--- src/rtl/id_exe_reg_pkg.sv ---
// Shared pipeline definitions: forward-select encodings, load encoding and the ID/EXE register layout.
package id_exe_reg_pkg;

    localparam int DW = 32;
    localparam int RW = 5;

    typedef enum logic [1:0] {
        FWD_RF      = 2'b00,
        FWD_EXE     = 2'b01,
        FWD_MEM_ALU = 2'b10,
        FWD_MEM_LD  = 2'b11
    } fwd_sel_e;

    localparam logic [2:0] MEMREAD_NONE = 3'b000;

    typedef struct packed {
        logic          valid;
        logic          reg_write;
        logic          mem_write;
        logic [2:0]    mem_read;
        logic [3:0]    alu_op;
        logic [RW-1:0] rs;
        logic [RW-1:0] rt;
        logic [RW-1:0] rd;
        logic [DW-1:0] rs_val;
        logic [DW-1:0] rt_val;
        logic [DW-1:0] imm;
        logic [DW-1:0] pc;
    } exe_regs_t;

    function automatic logic is_load(input logic [2:0] mem_read);
        return mem_read != MEMREAD_NONE;
    endfunction

endpackage

--- src/rtl/id_exe_reg_if.sv ---
// ID/EXE boundary bundle: ID-side fields and forward sources in, EXE-side registered fields out.
interface id_exe_reg_if;
    import id_exe_reg_pkg::*;

    logic          flush;
    logic          hold;
    logic [1:0]    hd_rs;
    logic [1:0]    hd_rt;
    logic [DW-1:0] rs_data_id;
    logic [DW-1:0] rt_data_id;
    logic [DW-1:0] imm_id;
    logic [DW-1:0] pc_id;
    logic [DW-1:0] alu_result_exe;
    logic [DW-1:0] alu_result_mem;
    logic [DW-1:0] mem_rdata_mem;
    logic [RW-1:0] rs_id;
    logic [RW-1:0] rt_id;
    logic [RW-1:0] rd_id;
    logic          valid_id;
    logic          RegWrite_id;
    logic          MemWrite_id;
    logic [2:0]    MemRead_id;
    logic [3:0]    ALUop_id;

    logic [DW-1:0] rs_val_exe;
    logic [DW-1:0] rt_val_exe;
    logic [DW-1:0] imm_exe;
    logic [DW-1:0] pc_exe;
    logic [RW-1:0] rs_exe;
    logic [RW-1:0] rt_exe;
    logic [RW-1:0] rd_exe;
    logic          valid_exe;
    logic          RegWrite_exe;
    logic          MemWrite_exe;
    logic [2:0]    MemRead_exe;
    logic [3:0]    ALUop_exe;
    logic          load_use_stall;
    logic [15:0]   bubble_cnt;

    modport master (
        output flush, hold, hd_rs, hd_rt, rs_data_id, rt_data_id, imm_id, pc_id,
               alu_result_exe, alu_result_mem, mem_rdata_mem, rs_id, rt_id, rd_id,
               valid_id, RegWrite_id, MemWrite_id, MemRead_id, ALUop_id,
        input  rs_val_exe, rt_val_exe, imm_exe, pc_exe, rs_exe, rt_exe, rd_exe,
               valid_exe, RegWrite_exe, MemWrite_exe, MemRead_exe, ALUop_exe,
               load_use_stall, bubble_cnt
    );

    modport slave (
        input  flush, hold, hd_rs, hd_rt, rs_data_id, rt_data_id, imm_id, pc_id,
               alu_result_exe, alu_result_mem, mem_rdata_mem, rs_id, rt_id, rd_id,
               valid_id, RegWrite_id, MemWrite_id, MemRead_id, ALUop_id,
        output rs_val_exe, rt_val_exe, imm_exe, pc_exe, rs_exe, rt_exe, rd_exe,
               valid_exe, RegWrite_exe, MemWrite_exe, MemRead_exe, ALUop_exe,
               load_use_stall, bubble_cnt
    );

endinterface

--- src/rtl/fwd_mux.sv ---
// Operand forwarding 4:1 mux: regfile, EXE ALU, MEM ALU or MEM load data.
// Purely combinational; sources are the same-cycle values.
module fwd_mux
    import id_exe_reg_pkg::*;
#(
    parameter int DW = 32
) (
    input  logic [1:0]    i_sel,
    input  logic [DW-1:0] i_rf,
    input  logic [DW-1:0] i_exe,
    input  logic [DW-1:0] i_mem_alu,
    input  logic [DW-1:0] i_mem_ld,
    output logic [DW-1:0] o_dat
);

    always_comb begin
        o_dat = i_rf;
        case (fwd_sel_e'(i_sel))
            FWD_RF:      o_dat = i_rf;
            FWD_EXE:     o_dat = i_exe;
            FWD_MEM_ALU: o_dat = i_mem_alu;
            FWD_MEM_LD:  o_dat = i_mem_ld;
        endcase
    end

endmodule

--- src/rtl/id_exe_reg.sv ---
// ID/EXE pipeline register with operand forwarding, load-use bubble insertion and a bubble counter.
// One-cycle latency; hold freezes everything, flush and load-use stalls load a bubble.
module id_exe_reg
    import id_exe_reg_pkg::*;
(
    input logic         clk,
    input logic         rst,
    id_exe_reg_if.slave bus
);

    logic [DW-1:0] w_rs_fwd;
    logic [DW-1:0] w_rt_fwd;
    logic          w_rd_hit;
    logic          w_stall;
    exe_regs_t     w_capture;
    exe_regs_t     r_exe;
    logic [15:0]   r_bubble_cnt;

    fwd_mux #(.DW(DW)) u_rs_mux (
        .i_sel     (bus.hd_rs),
        .i_rf      (bus.rs_data_id),
        .i_exe     (bus.alu_result_exe),
        .i_mem_alu (bus.alu_result_mem),
        .i_mem_ld  (bus.mem_rdata_mem),
        .o_dat     (w_rs_fwd)
    );

    fwd_mux #(.DW(DW)) u_rt_mux (
        .i_sel     (bus.hd_rt),
        .i_rf      (bus.rt_data_id),
        .i_exe     (bus.alu_result_exe),
        .i_mem_alu (bus.alu_result_mem),
        .i_mem_ld  (bus.mem_rdata_mem),
        .o_dat     (w_rt_fwd)
    );

    // r0 is hard-wired zero, so a load targeting it never creates a hazard.
    assign w_rd_hit = (r_exe.rd == bus.rs_id) || (r_exe.rd == bus.rt_id);
    assign w_stall  = bus.valid_id & r_exe.valid & r_exe.reg_write & is_load(r_exe.mem_read)
                    & (r_exe.rd != '0) & w_rd_hit;

    always_comb begin
        w_capture = '0;
        if (bus.valid_id) begin
            w_capture.valid     = 1'b1;
            w_capture.reg_write = bus.RegWrite_id;
            w_capture.mem_write = bus.MemWrite_id;
            w_capture.mem_read  = bus.MemRead_id;
            w_capture.alu_op    = bus.ALUop_id;
            w_capture.rs        = bus.rs_id;
            w_capture.rt        = bus.rt_id;
            w_capture.rd        = bus.rd_id;
            w_capture.rs_val    = w_rs_fwd;
            w_capture.rt_val    = w_rt_fwd;
            w_capture.imm       = bus.imm_id;
            w_capture.pc        = bus.pc_id;
        end
    end

    always_ff @(posedge clk) begin
        if (rst) begin
            r_exe        <= '0;
            r_bubble_cnt <= '0;
        end else if (bus.flush) begin
            r_exe <= '0;
        end else if (bus.hold) begin
            r_exe <= r_exe;
        end else if (w_stall) begin
            r_exe <= '0;
            if (r_bubble_cnt != 16'hFFFF) begin
                r_bubble_cnt <= r_bubble_cnt + 16'd1;
            end
        end else begin
            r_exe <= w_capture;
        end
    end

    assign bus.valid_exe      = r_exe.valid;
    assign bus.RegWrite_exe   = r_exe.reg_write;
    assign bus.MemWrite_exe   = r_exe.mem_write;
    assign bus.MemRead_exe    = r_exe.mem_read;
    assign bus.ALUop_exe      = r_exe.alu_op;
    assign bus.rs_exe         = r_exe.rs;
    assign bus.rt_exe         = r_exe.rt;
    assign bus.rd_exe         = r_exe.rd;
    assign bus.rs_val_exe     = r_exe.rs_val;
    assign bus.rt_val_exe     = r_exe.rt_val;
    assign bus.imm_exe        = r_exe.imm;
    assign bus.pc_exe         = r_exe.pc;
    assign bus.load_use_stall = w_stall;
    assign bus.bubble_cnt     = r_bubble_cnt;

endmodule

--- src/flat_wrapper.sv ---
// flat-port wrapper written by rule: the top's interface ports become plain ports
module id_exe_reg_flat import id_exe_reg_pkg::*;
  (clk, rst, bus_flush, bus_hold, bus_hd_rs, bus_hd_rt, bus_rs_data_id, bus_rt_data_id, bus_imm_id, bus_pc_id, bus_alu_result_exe, bus_alu_result_mem, bus_mem_rdata_mem, bus_rs_id, bus_rt_id, bus_rd_id, bus_valid_id, bus_RegWrite_id, bus_MemWrite_id, bus_MemRead_id, bus_ALUop_id, bus_rs_val_exe, bus_rt_val_exe, bus_imm_exe, bus_pc_exe, bus_rs_exe, bus_rt_exe, bus_rd_exe, bus_valid_exe, bus_RegWrite_exe, bus_MemWrite_exe, bus_MemRead_exe, bus_ALUop_exe, bus_load_use_stall, bus_bubble_cnt);
  id_exe_reg_if bus_i ();
  input logic clk;
  input logic rst;
  input wire logic [$bits(bus_i.flush)-1:0] bus_flush;
  input wire logic [$bits(bus_i.hold)-1:0] bus_hold;
  input wire logic [$bits(bus_i.hd_rs)-1:0] bus_hd_rs;
  input wire logic [$bits(bus_i.hd_rt)-1:0] bus_hd_rt;
  input wire logic [$bits(bus_i.rs_data_id)-1:0] bus_rs_data_id;
  input wire logic [$bits(bus_i.rt_data_id)-1:0] bus_rt_data_id;
  input wire logic [$bits(bus_i.imm_id)-1:0] bus_imm_id;
  input wire logic [$bits(bus_i.pc_id)-1:0] bus_pc_id;
  input wire logic [$bits(bus_i.alu_result_exe)-1:0] bus_alu_result_exe;
  input wire logic [$bits(bus_i.alu_result_mem)-1:0] bus_alu_result_mem;
  input wire logic [$bits(bus_i.mem_rdata_mem)-1:0] bus_mem_rdata_mem;
  input wire logic [$bits(bus_i.rs_id)-1:0] bus_rs_id;
  input wire logic [$bits(bus_i.rt_id)-1:0] bus_rt_id;
  input wire logic [$bits(bus_i.rd_id)-1:0] bus_rd_id;
  input wire logic [$bits(bus_i.valid_id)-1:0] bus_valid_id;
  input wire logic [$bits(bus_i.RegWrite_id)-1:0] bus_RegWrite_id;
  input wire logic [$bits(bus_i.MemWrite_id)-1:0] bus_MemWrite_id;
  input wire logic [$bits(bus_i.MemRead_id)-1:0] bus_MemRead_id;
  input wire logic [$bits(bus_i.ALUop_id)-1:0] bus_ALUop_id;
  output wire logic [$bits(bus_i.rs_val_exe)-1:0] bus_rs_val_exe;
  output wire logic [$bits(bus_i.rt_val_exe)-1:0] bus_rt_val_exe;
  output wire logic [$bits(bus_i.imm_exe)-1:0] bus_imm_exe;
  output wire logic [$bits(bus_i.pc_exe)-1:0] bus_pc_exe;
  output wire logic [$bits(bus_i.rs_exe)-1:0] bus_rs_exe;
  output wire logic [$bits(bus_i.rt_exe)-1:0] bus_rt_exe;
  output wire logic [$bits(bus_i.rd_exe)-1:0] bus_rd_exe;
  output wire logic [$bits(bus_i.valid_exe)-1:0] bus_valid_exe;
  output wire logic [$bits(bus_i.RegWrite_exe)-1:0] bus_RegWrite_exe;
  output wire logic [$bits(bus_i.MemWrite_exe)-1:0] bus_MemWrite_exe;
  output wire logic [$bits(bus_i.MemRead_exe)-1:0] bus_MemRead_exe;
  output wire logic [$bits(bus_i.ALUop_exe)-1:0] bus_ALUop_exe;
  output wire logic [$bits(bus_i.load_use_stall)-1:0] bus_load_use_stall;
  output wire logic [$bits(bus_i.bubble_cnt)-1:0] bus_bubble_cnt;
  assign bus_i.flush = bus_flush;
  assign bus_i.hold = bus_hold;
  assign bus_i.hd_rs = bus_hd_rs;
  assign bus_i.hd_rt = bus_hd_rt;
  assign bus_i.rs_data_id = bus_rs_data_id;
  assign bus_i.rt_data_id = bus_rt_data_id;
  assign bus_i.imm_id = bus_imm_id;
  assign bus_i.pc_id = bus_pc_id;
  assign bus_i.alu_result_exe = bus_alu_result_exe;
  assign bus_i.alu_result_mem = bus_alu_result_mem;
  assign bus_i.mem_rdata_mem = bus_mem_rdata_mem;
  assign bus_i.rs_id = bus_rs_id;
  assign bus_i.rt_id = bus_rt_id;
  assign bus_i.rd_id = bus_rd_id;
  assign bus_i.valid_id = bus_valid_id;
  assign bus_i.RegWrite_id = bus_RegWrite_id;
  assign bus_i.MemWrite_id = bus_MemWrite_id;
  assign bus_i.MemRead_id = bus_MemRead_id;
  assign bus_i.ALUop_id = bus_ALUop_id;
  assign bus_rs_val_exe = bus_i.rs_val_exe;
  assign bus_rt_val_exe = bus_i.rt_val_exe;
  assign bus_imm_exe = bus_i.imm_exe;
  assign bus_pc_exe = bus_i.pc_exe;
  assign bus_rs_exe = bus_i.rs_exe;
  assign bus_rt_exe = bus_i.rt_exe;
  assign bus_rd_exe = bus_i.rd_exe;
  assign bus_valid_exe = bus_i.valid_exe;
  assign bus_RegWrite_exe = bus_i.RegWrite_exe;
  assign bus_MemWrite_exe = bus_i.MemWrite_exe;
  assign bus_MemRead_exe = bus_i.MemRead_exe;
  assign bus_ALUop_exe = bus_i.ALUop_exe;
  assign bus_load_use_stall = bus_i.load_use_stall;
  assign bus_bubble_cnt = bus_i.bubble_cnt;
  id_exe_reg u_core (.clk(clk), .rst(rst), .bus(bus_i));
endmodule
--- config.mk ---
export PLATFORM = asap7
export DESIGN_NAME = id_exe_reg_flat
export DESIGN_NICKNAME = d
export VERILOG_FILES = /design/src/rtl/id_exe_reg_pkg.sv /design/src/rtl/id_exe_reg_if.sv /design/src/rtl/fwd_mux.sv /design/src/rtl/id_exe_reg.sv /design/src/flat_wrapper.sv
export SDC_FILE = /design/constraint.sdc
export NUM_CORES = 1
export LEC_CHECK = 0
export ABC_CLOCK_PERIOD_IN_PS = 300
export BUFFER_PORTS_ARGS = -buffer_cell BUFx2_ASAP7_75t_R
export CORE_MARGIN = 1.2
export CORE_UTILIZATION = 47
export CORNER = TC
export CTS_BUF_LIST = BUFx8_ASAP7_75t_R
export DETAILED_ROUTE_END_ITERATION = 12
export GPL_TIMING_DRIVEN = 0
export PLACE_DENSITY = 0.82
export SYNTH_ARGS = -nofsm -noshare
export SYNTH_HDL_FRONTEND = slang
export SYNTH_HIERARCHICAL = 1
export SYNTH_MINIMUM_KEEP_SIZE = 0
export SYNTH_SLANG_ARGS = --single-unit
--- constraint.sdc ---
# times in ps, capacitances in fF
create_clock -name clk -period 300 [get_ports clk]
set_clock_uncertainty 5 [all_clocks]
set_input_delay 60 -clock clk [delete_from_list [all_inputs] [get_ports clk]]
set_output_delay 60 -clock clk [all_outputs]
set_load 0.5 [all_outputs]
==> impl_metrics.py, run 1 <==
metrics = {
    "outcome": {
        "status": "finished, violations left",
        "failed_checks": "setup timing",
    },
    "die": {
        "initial_utilization_pct": 48.4,
        "core_um2": 286,
        "std_cell_rows": 62,
        "die_area_um2": 382,
        "dieWidth_um": 19.6,
        "num_io_pins": 427,
        "die_y_um": 19.6,
    },
    "synth": {
        "async_reset_ff_share_pct": 0,
        "yosysTopAreaCell": "DFFHQNx1",
        "netlist_instances": 1135,
        "synth_flop_cell": "DFFHQNx1",
        "synth.most_common_cell": "INVx1",
        "syn_area_um2": 138,
        "synth_top_area_share_pct": 35.6,
        "yosys_warnings": 35,
        "synth_commonest_cells": "306 x INVx1, 169 x DFFHQNx1, 152 x AO32x1",
        "synth_area_leaders": "DFFHQNx1 36%, AO32x1 13%, OA211x2 11%, INVx1 9.7%, NAND2x1 8.1%",
        "ys_seq_area_share_pct": 35.6,
        "avgSynthCellArea_um2": 0.122,
        "syn_nets": 1392,
        "synthDistinctLibCells": 29,
        "yosys_register_bits": 169,
    },
    "placed_design": {
        "dp_hpwl_um": 3520,
        "port_buffers": 424,
        "place_area_um2": 173,
        "gp_congestion": 0.586,
    },
    "clocking": {
        "clock_sinks": 169,
        "clock_latency_ps": 68,
        "clk_pin_slew_worst_paths_ps": 20,
        "h-tree-depth": 4,
        "cts_tree": "built",
        "root_buffer": "BUFx8",
        "cts_buffers": 17,
        "ctsHoldBuffers": 0,
        "cts_buffer_depth": 2,
    },
    "run": {
        "maxCapViolations": 0,
    },
    "routing": {
        "topRoutingLayerUsed": "M5",
        "wl_m4_um": 588,
        "drt_iter0_drc": 419,
        "drt_pre_antenna_iters": 4,
        "viasPerCell": 7.24,
        "via_count": 12700,
        "drc": 0,
        "wl_m3_um": 1980,
        "wl_m2_um": 1490,
        "postRouteAntennaNets": 0,
        "wire_per_inst_um": 2.58,
        "routed_wl_um": 4520,
    },
    "sta": {
        "rsz0062_at_grt": "yes",
        "relSlewSlack_pct": 75.9,
        "hold_viol_final": 0,
        "fmax_mhz": 2880,
        "tightest_slew_ps": 77.1,
        "final.setup.worst_slack_ps": -47.6,
        "fin_crit_ps": 348,
        "setup_violations": 168,
        "whs_ps": 5.45,
        "drv_slew": 0,
        "period_share_pct": 116,
    },
    "min_path": {
        "hold_end": "u_core/bus.pc_exe[21]",
        "min-delay-start": "bus_pc_id[21]",
        "whs_path_depth": 2,
        "worstHoldPathType": "in2reg",
    },
    "power": {
        "p_total_mw": 1.53,
        "irDropWorstVdd_v": 0.00637,
        "p_per_area_nw_per_um2": 8300,
        "p_leak_nw": 178,
    },
    "critical_path": {
        "path_max_fanout": 8,
        "start_kind": "flop",
        "worst_ep_required_time_ps": 348,
        "reg2reg_depth": 9,
        "r2r-start": "u_core/bus.rd_exe[4]",
        "r2r_slack_ps": -48,
        "cp_common_cell": "BUFx3",
        "worstSetupPathType": "reg2reg",
        "critPathArrivalTime_ps": 395,
        "slowest_delay_ps": 64,
        "cp-end-kind": "flop",
        "worstPathCellList": "BUFx3, AND5x1, OR4x1, AO21x2, BUFx3, AND4x2, BUFx6f, BUFx12f, AO32x1",
        "timing.rr.end": "u_core/bus.pc_exe[20]",
        "cp_slowest_cell": "DFFHQNx1",
    },
    "global_route": {
        "grt-ovfl-total": 0,
        "first_global_vias": 12000,
        "grtUsageTotal_pct": 13.9,
        "grt_pass1_wl_um": 6600,
        "grt_max_degree": 17,
    },
    "final_layout": {
        "diodes": 0,
        "nets": 1872,
        "finish.utilization_pct": 64.5,
        "fillerInstances": 1463,
        "drive_above_1_share_pct": 50.3,
        "area_delta_synth_final_pct": 33.3,
        "stdcell_area_um2": 184,
    },
}
registers in the layout (all words and copies together) (netlist names):
register                 cells
u_core/bus.ALUop_exe         4
u_core/bus.imm_exe          32
u_core/bus.MemRead_exe       3
u_core/bus.rs_val_exe       32
u_core/bus.bubble_cnt       16
u_core/bus.MemWrite_exe      1
u_core/bus.rs_exe            5
u_core/bus.RegWrite_exe      1
u_core/bus.rd_exe            5
u_core/bus.pc_exe           32
u_core/bus.rt_val_exe       32
u_core/bus.rt_exe            5
u_core/bus.valid_exe         1
power breakdown:
part,internal [mW],switching (mW),total [mW]
sequential,0.683,0.00422,0.687
combinational,0.165,0.153,0.319
clock,0.241,0.283,0.524
metal layers:
metal  track usage (%)  up-vias
M7                   0        -
M6                   0        0
M5                8.29        0
M4                5.74      321
M3                25.8     1138
M2                28.5     6435
M1                   -     4793
metrics by stage:
| stage | cells | TNS (ps) | worst slack (ps) |
|---|---|---|---|
| global route | 1752 | -8039 | -57.1 |
| global placement | 1683 | -5620 | -46.4 |
| floorplan | 1135 | -404 | -7.92 |
| CTS | 1750 | -5597 | -51.4 |
| detailed placement | 1683 | -6443 | -52.2 |
| finish | 1752 | -6501 | -47.6 |
layout by cell type (no fill, tap or decap), types with 2 or more instances in the layout:
master / Yosys / final
OR4x1: 6 / 6
INVx5: 0 / 3
INVx1: 306 / 305
OR5x1: 5 / 5
AO31x2: 8 / 8
BUFx6f: 1 / 24
DFFHQNx1: 169 / 167
AND5x1: 7 / 5
NOR2x1: 12 / 12
OR3x1: 12 / 11
AND5x2: 0 / 2
AO21x1: 7 / 6
AND3x1: 6 / 6
AND2x2: 2 / 2
BUFx12f: 23 / 30
INVx2: 0 / 2
NAND2x1: 128 / 128
BUFx3: 5 / 21
INVx6: 0 / 3
AO32x1: 152 / 152
NOR2x2: 64 / 64
INVx4: 0 / 2
AOI21x1: 3 / 3
DFFHQNx2: 0 / 2
XNOR2x2: 9 / 9
OA211x2: 132 / 132
BUFx4f: 2 / 2
BUFx2: 64 / 479
AO21x2: 1 / 2
OR2x2: 5 / 5
BUFx8: 0 / 19
OA21x2: 2 / 2
worst max-delay path, delay by kind of cell, from the launching register on:
family / cells / cell delay, ps
buf+inv: 4 / 101
flops: 1 / 64
simple gates: 3 / 113
compound gates: 2 / 43
cell families after synthesis:
logic type / Yosys count / synth area share (%)
buf+inv: 401 / 18.0
compound gates: 306 / 26.3
simple gates: 249 / 18.8
flops: 169 / 35.6
xor+xnor: 10 / 1.17
cell type report:
cell class	count	area [µm²]	area share (%)
Multi-Input combinational cell	565	64.5	35.0
Sequential cell	169	49.3	26.8
Timing Repair Buffer	461	35.5	19.3
Inverter	306	13.4	7.27
Buffer	95	12.9	6.99
Tap cell	124	3.62	1.96
Clock buffer	19	3.32	1.80
Clock inverter	13	1.78	0.965
how the worst max path moves through the flow:
stage	startpoint	end	slack [ps]	cells past startpoint
finish	u_core/bus.rd_exe[4]	u_core/bus.pc_exe[20]	-48	9
global route	u_core/bus.rd_exe[0]	bus_load_use_stall	-57	5
CTS	u_core/bus.rd_exe[0]	bus_load_use_stall	-51	5
detailed placement	bus_rt_id[1]	u_core/bus.rs_val_exe[13]	-52	8
global placement	bus_rt_id[1]	u_core/bus.rs_val_exe[12]	-46	8
floorplan	u_core/bus.bubble_cnt[1]	u_core/bus.bubble_cnt[8]	-8	7
what timing repair did:
action                                  in CTS  in global routing
hold endpoints to repair                     0                  0
cloned                                      17                  1
pin swaps                                   26                 12
setup buffers                               18                  1
endpoints found under the setup margin     164                169
gates resized for setup                     70                  7
No activity file was read; power rests on OpenSTA's default activity.
==> run 2: changes to the inputs <==
==> constraint.sdc (replaced) <==
# times in ps, capacitances in fF
create_clock -name clk -period 300 [get_ports clk]
set_clock_uncertainty 5 [all_clocks]
set_input_delay 75 -clock clk [delete_from_list [all_inputs] [get_ports clk]]
set_output_delay 75 -clock clk [all_outputs]
set_load 0.5 [all_outputs]
==> run 2 against run 1 <==
The flow still finishes with violations (setup timing). Register-to-register slack got worse by 14 ps. Non-clock buffer count decreased by 2. First-iteration DRC count down 20%. Largest power group unchanged. Wire length is 1.5% lower. Combinational power about the same. Sequential cell count stayed put. Worst setup slack worse by 16 ps. Total power is 2.1% lower.
==> impl_metrics.py, run 2 (same netlist as run 1, synthesis figures left out) <==
metrics = {
    "outcome": {
        "status": "finished, violations left",
        "failed_checks": "setup timing",
    },
    "critical_path": {
        "start_kind": "flop",
        "worst_ep_required_time_ps": 220,
        "slowest_delay_ps": 69,
        "cp-end-kind": "output port",
        "timing.rr.end": "u_core/bus.rs_val_exe[14]",
        "reg2reg_depth": 9,
        "critPathArrivalTime_ps": 284,
        "cp_slowest_cell": "DFFHQNx1",
        "critPathCapture": "bus_load_use_stall",
        "worstSetupPathType": "reg2out",
        "worstPathCellList": "XNOR2x2, OR5x1, AO21x2, INVx2, BUFx3",
        "path_max_fanout": 4,
        "r2r-start": "u_core/bus.rd_exe[3]",
        "cp-startpoint": "u_core/bus.rd_exe[3]",
        "r2r_slack_ps": -61,
    },
    "global_route": {
        "grt_pass1_wl_um": 6480,
        "grtUsageTotal_pct": 13.6,
        "first_global_vias": 11700,
        "grt_max_degree": 17,
        "grt-ovfl-total": 0,
    },
    "routing": {
        "via_count": 12500,
        "drt_pre_antenna_iters": 4,
        "postRouteAntennaNets": 0,
        "topRoutingLayerUsed": "M6",
        "wl_m3_um": 1960,
        "drt_iter0_drc": 334,
        "viasPerCell": 7.17,
        "wl_m4_um": 581,
        "wl_m2_um": 1500,
        "wire_per_inst_um": 2.54,
        "drc": 0,
        "routed_wl_um": 4450,
    },
    "sta": {
        "fin_crit_ps": 364,
        "hold_viol_final": 0,
        "rsz0062_at_grt": "yes",
        "period_share_pct": 121,
        "setup_tns_ps": -7600,
        "relSlewSlack_pct": 75.8,
        "tightest_slew_ps": 77.4,
        "drv_slew": 0,
        "final.setup.worst_slack_ps": -63.7,
        "setup_violations": 168,
        "fmax_mhz": 2750,
    },
    "die": {
        "dieWidth_um": 19.6,
        "core_um2": 286,
        "std_cell_rows": 62,
        "die_area_um2": 382,
        "num_io_pins": 427,
        "initial_utilization_pct": 48.4,
        "die_y_um": 19.6,
    },
    "run": {
        "maxCapViolations": 0,
    },
    "final_layout": {
        "finish.utilization_pct": 64.4,
        "drive_above_1_share_pct": 50.2,
        "final_common_cell": "BUFx2",
        "diodes": 0,
        "layout_common_cells": "479 x BUFx2, 305 x INVx1, 168 x DFFHQNx1",
        "stdcell_area_um2": 184,
        "area_delta_synth_final_pct": 33.1,
        "fillerInstances": 1450,
        "stdcell_count": 1749,
        "ff_latch_area_um2": 49.3,
        "multi_input_area_um2": 64.6,
        "nets": 1870,
    },
    "clocking": {
        "h-tree-depth": 4,
        "root_buffer": "BUFx8",
        "clk_pin_slew_worst_paths_ps": 20,
        "clock_sinks": 169,
        "cts_buffers": 17,
        "cts_tree": "built",
        "cts_buffer_depth": 2,
        "clock_latency_ps": 67,
    },
    "min_path": {
        "worstHoldPathType": "in2reg",
        "whs_path_depth": 2,
    },
    "placed_design": {
        "dp.cells": 1683,
        "port_buffers": 424,
        "dp_hpwl_um": 3500,
        "gp_congestion": 0.599,
        "dpl_worst_slack_ps": -60.9,
        "place_area_um2": 173,
    },
    "power": {
        "p_leak_nw": 176,
        "irDropWorstVdd_v": 0.00415,
        "p_per_area_nw_per_um2": 8140,
    },
}
-- run 2: report_power, final --
part | switching (mW) | internal (mW) | leakage (nW)
logic | 0.153 | 0.166 | 134
clock network | 0.267 | 0.225 | 5.63
registers | 0.00415 | 0.683 | 37.3
-- run 2: worst min-delay path by stage --
stage,start,to
floorplan,u_core/bus.bubble_cnt[15],u_core/bus.bubble_cnt[15]
global placement,u_core/bus.bubble_cnt[15],u_core/bus.bubble_cnt[15]
detailed placement,u_core/bus.bubble_cnt[15],u_core/bus.bubble_cnt[15]
CTS,bus_pc_id[19],u_core/bus.pc_exe[19]
global route,bus_pc_id[28],u_core/bus.pc_exe[28]
finish,bus_pc_id[19],u_core/bus.pc_exe[19]
-- run 2: metal layers --
layer / up-vias / global-route usage, %
M4: 336 / 5.64
M5: 2 / 7.32
M6: 0 / 0
M2: 6338 / 28.8
M3: 1078 / 25.1
M7: - / 0
M1: 4788 / -
-- run 2: worst max-delay path, delay by kind of cell (launching register included) --
| kind | cells | cell delay (ps) |
|---|---|---|
| xor gates and xnor gates | 1 | 41 |
| buffers and inverters | 2 | 23 |
| and+or+nand+nor | 1 | 52 |
| AOI/OAI and AO/OA | 1 | 31 |
| DFF | 1 | 69 |
-- run 2: repair_timing --
| action | 4_1_cts | 5_1_grt |
|---|---|---|
| pin swaps | 15 | 16 |
| setup buffers | 17 | 3 |
| gates resized for setup | 61 | 9 |
| cloned | 14 | 2 |
| endpoints found under the setup margin | 164 | 167 |
| hold buffers | 0 | 0 |
-- run 2: per-stage QoR --
stage                     power (mW)  hold slack, ps
after detailed placement        1.02            53.2
after floorplan                0.910            49.7
final                           1.50            21.2
after CTS                       1.50            17.6
after global placement          1.02            52.0
after global routing            1.53            17.7
-- run 2: final cells by class --
class,instances,share of cell area (%)
repair buffers,459,19.2
plain buffers,95,6.96
inverters,306,7.28
clock inverters,13,0.966
flip-flops and latches,169,26.8
multi-input cells,565,35.1
well taps,124,1.96
clock buffers,18,1.71
==> run 3: changes to the inputs <==
- CORE_ASPECT_RATIO: unset -> 1.5
- CORE_UTILIZATION: 47 -> 40
- PLACE_DENSITY: 0.82 -> 0.73
==> run 3 against run 2 <==
The run still ends with setup timing unresolved. Fmax is 2.2% lower. Hold slack worse by 4.8 ps. Wire length is 4.0% higher. Worst setup slack worse by 8.2 ps. Combinational power hardly changed. Non-clock buffer count is 3 lower. Sequential cell count stayed put. Final cell count is 2.3% higher. Clock-buffer cell count is 1 lower.
==> impl_metrics.py, run 3 (same netlist as run 1, synthesis figures left out) <==
metrics = {
    "clocking": {
        "cts_buffers": 17,
        "cts_buffer_depth": 2,
        "h-tree-depth": 4,
        "clock_latency_ps": 70,
        "clk_pin_slew_worst_paths_ps": 25,
        "root_buffer": "BUFx8",
        "cts_tree": "built",
        "ctsHoldBuffers": 0,
        "clock_sinks": 169,
    },
    "critical_path": {
        "cp-end-kind": "output port",
        "path_max_fanout": 4,
        "r2r-start": "u_core/bus.rd_exe[4]",
        "r2r_slack_ps": -55,
        "worstSetupPathType": "reg2out",
        "critPathArrivalTime_ps": 292,
        "reg2reg_depth": 8,
        "cp-startpoint": "u_core/bus.rd_exe[4]",
        "critPathCapture": "bus_load_use_stall",
        "worst_ep_required_time_ps": 220,
        "timing.rr.end": "u_core/bus.imm_exe[22]",
        "start_kind": "flop",
    },
    "power": {
        "irDropWorstVdd_v": 0.00494,
        "p_clk_share_pct": 37.0,
        "p_total_mw": 1.60,
        "power.switching_mw": 0.502,
        "p_int_mw": 1.09,
        "pwr-share-comb_pct": 20.1,
        "p_leak_nw": 180,
        "p_seq_share_pct": 42.9,
        "swShare_pct": 31.5,
        "p_per_area_nw_per_um2": 8500,
    },
    "die": {
        "num_io_pins": 427,
        "core_um2": 339,
        "dieWidth_um": 17.6,
        "initial_utilization_pct": 40.8,
        "die_area_um2": 442,
        "std_cell_rows": 83,
        "die_y_um": 25.2,
    },
    "placed_design": {
        "dpl_worst_slack_ps": -59.6,
        "gp_congestion": 0.590,
        "dp.cells": 1725,
        "dp_hpwl_um": 3730,
        "port_buffers": 424,
        "place_area_um2": 174,
    },
    "final_layout": {
        "layout_common_cells": "479 x BUFx2, 305 x INVx1, 168 x DFFHQNx1",
        "diodes": 0,
        "stdcell_area_um2": 188,
        "nets": 1867,
        "finish.utilization_pct": 55.4,
        "drive_above_1_share_pct": 50.0,
        "final_common_cell": "BUFx2",
        "fillerInstances": 1745,
        "area_delta_synth_final_pct": 35.9,
        "stdcell_count": 1789,
    },
    "sta": {
        "tightest_slew_ps": 78.1,
        "hold_viol_final": 0,
        "rsz0062_at_grt": "yes",
        "fin_crit_ps": 372,
        "relSlewSlack_pct": 75.6,
        "final.setup.worst_slack_ps": -71.9,
        "whs_ps": 16.4,
        "fmax_mhz": 2690,
        "period_share_pct": 124,
        "drv_slew": 0,
        "setup_tns_ps": -7568,
        "setup_violations": 167,
    },
    "run": {
        "maxCapViolations": 0,
    },
    "routing": {
        "via_count": 12300,
        "routed_wl_um": 4630,
        "wire_per_inst_um": 2.59,
        "viasPerCell": 6.89,
        "drt_pre_antenna_iters": 4,
        "drc": 0,
        "postRouteAntennaNets": 0,
        "drt_iter0_drc": 241,
    },
    "min_path": {
        "worstHoldPathType": "in2reg",
        "min-delay-start": "bus_ALUop_id[0]",
    },
    "outcome": {
        "failed_checks": "setup timing",
        "status": "finished, violations left",
    },
    "global_route": {
        "grt_pass1_wl_um": 6710,
        "grt-ovfl-total": 0,
        "first_global_vias": 11800,
        "grtUsageTotal_pct": 12.3,
        "grt_max_degree": 22,
    },
}
-- run 3: cell count changes in the layout (fill, tap and decap cells not counted), moves of 2 or more --
cell / delta
INVx6: +2
INVx3: -2
AND5x1: +2
INVx2: -3
BUFx3: -3
BUFx12f: +8
CKINVDCx8: +4
BUFx6f: -8
CKINVDCx12: +2
AND5x2: -2
INVx4: -3
-- run 3: cell type report --
| class | count | area, µm² | area share [%] |
|---|---|---|---|
| multi-input combinational | 565 | 64.3 | 34.2 |
| sequential | 169 | 49.3 | 26.2 |
| timing repair buffer | 456 | 35.9 | 19.1 |
| inverter | 306 | 13.4 | 7.13 |
| buffer | 95 | 12.9 | 6.88 |
| tap | 166 | 4.84 | 2.58 |
| clock inverter | 15 | 4.20 | 2.24 |
| clock buffer | 17 | 2.97 | 1.58 |
-- run 3: timing repair --
item | in CTS | in global routing
pin swaps | 29 | 16
setup buffers | 14 | 1
setup endpoints to repair | 167 | 170
cloned | 18 | 0
resized for setup | 78 | 6
-- run 3: per-layer routing --
layer,vias to the layer above,track usage (%),wire [µm]
M3,899,26.5,2320
M1,4783,-,-
M7,-,0,0
M6,2,0,0
M5,2,4.93,269
M4,234,6.98,644
M2,6414,21.6,1390
-- run 3: worst min-delay path by stage --
| stage | endpoint | slack, ps | cells past startpoint |
|---|---|---|---|
| 2_1_floorplan | u_core/bus.bubble_cnt[15] | 50 | 1 |
| 5_1_grt | u_core/bus.pc_exe[1] | 12 | 2 |
| 4_1_cts | u_core/bus.pc_exe[10] | 13 | 2 |
| 3_3_place_gp | u_core/bus.bubble_cnt[15] | 51 | 1 |
| 6_report | u_core/bus.ALUop_exe[0] | 16 | 2 |
| 3_5_place_dp | u_core/bus.bubble_cnt[15] | 51 | 1 |
-- run 3: power by group through the flow --
stage          registers (mW)  clock network [mW]  logic, mW
6_report                0.685               0.591      0.320
5_1_grt                 0.686               0.616      0.334
4_1_cts                 0.686               0.597      0.319
3_5_place_dp            0.713                   0      0.308
3_3_place_gp            0.713                   0      0.306
2_1_floorplan           0.713                   0      0.197
-- run 3: critical path, cell delays in order (launching register included) --
cell and delay, ps:
DFFHQNx1 71, XNOR2x2 41, OR5x1 52, AO21x2 33, INVx2 8, BUFx3 16
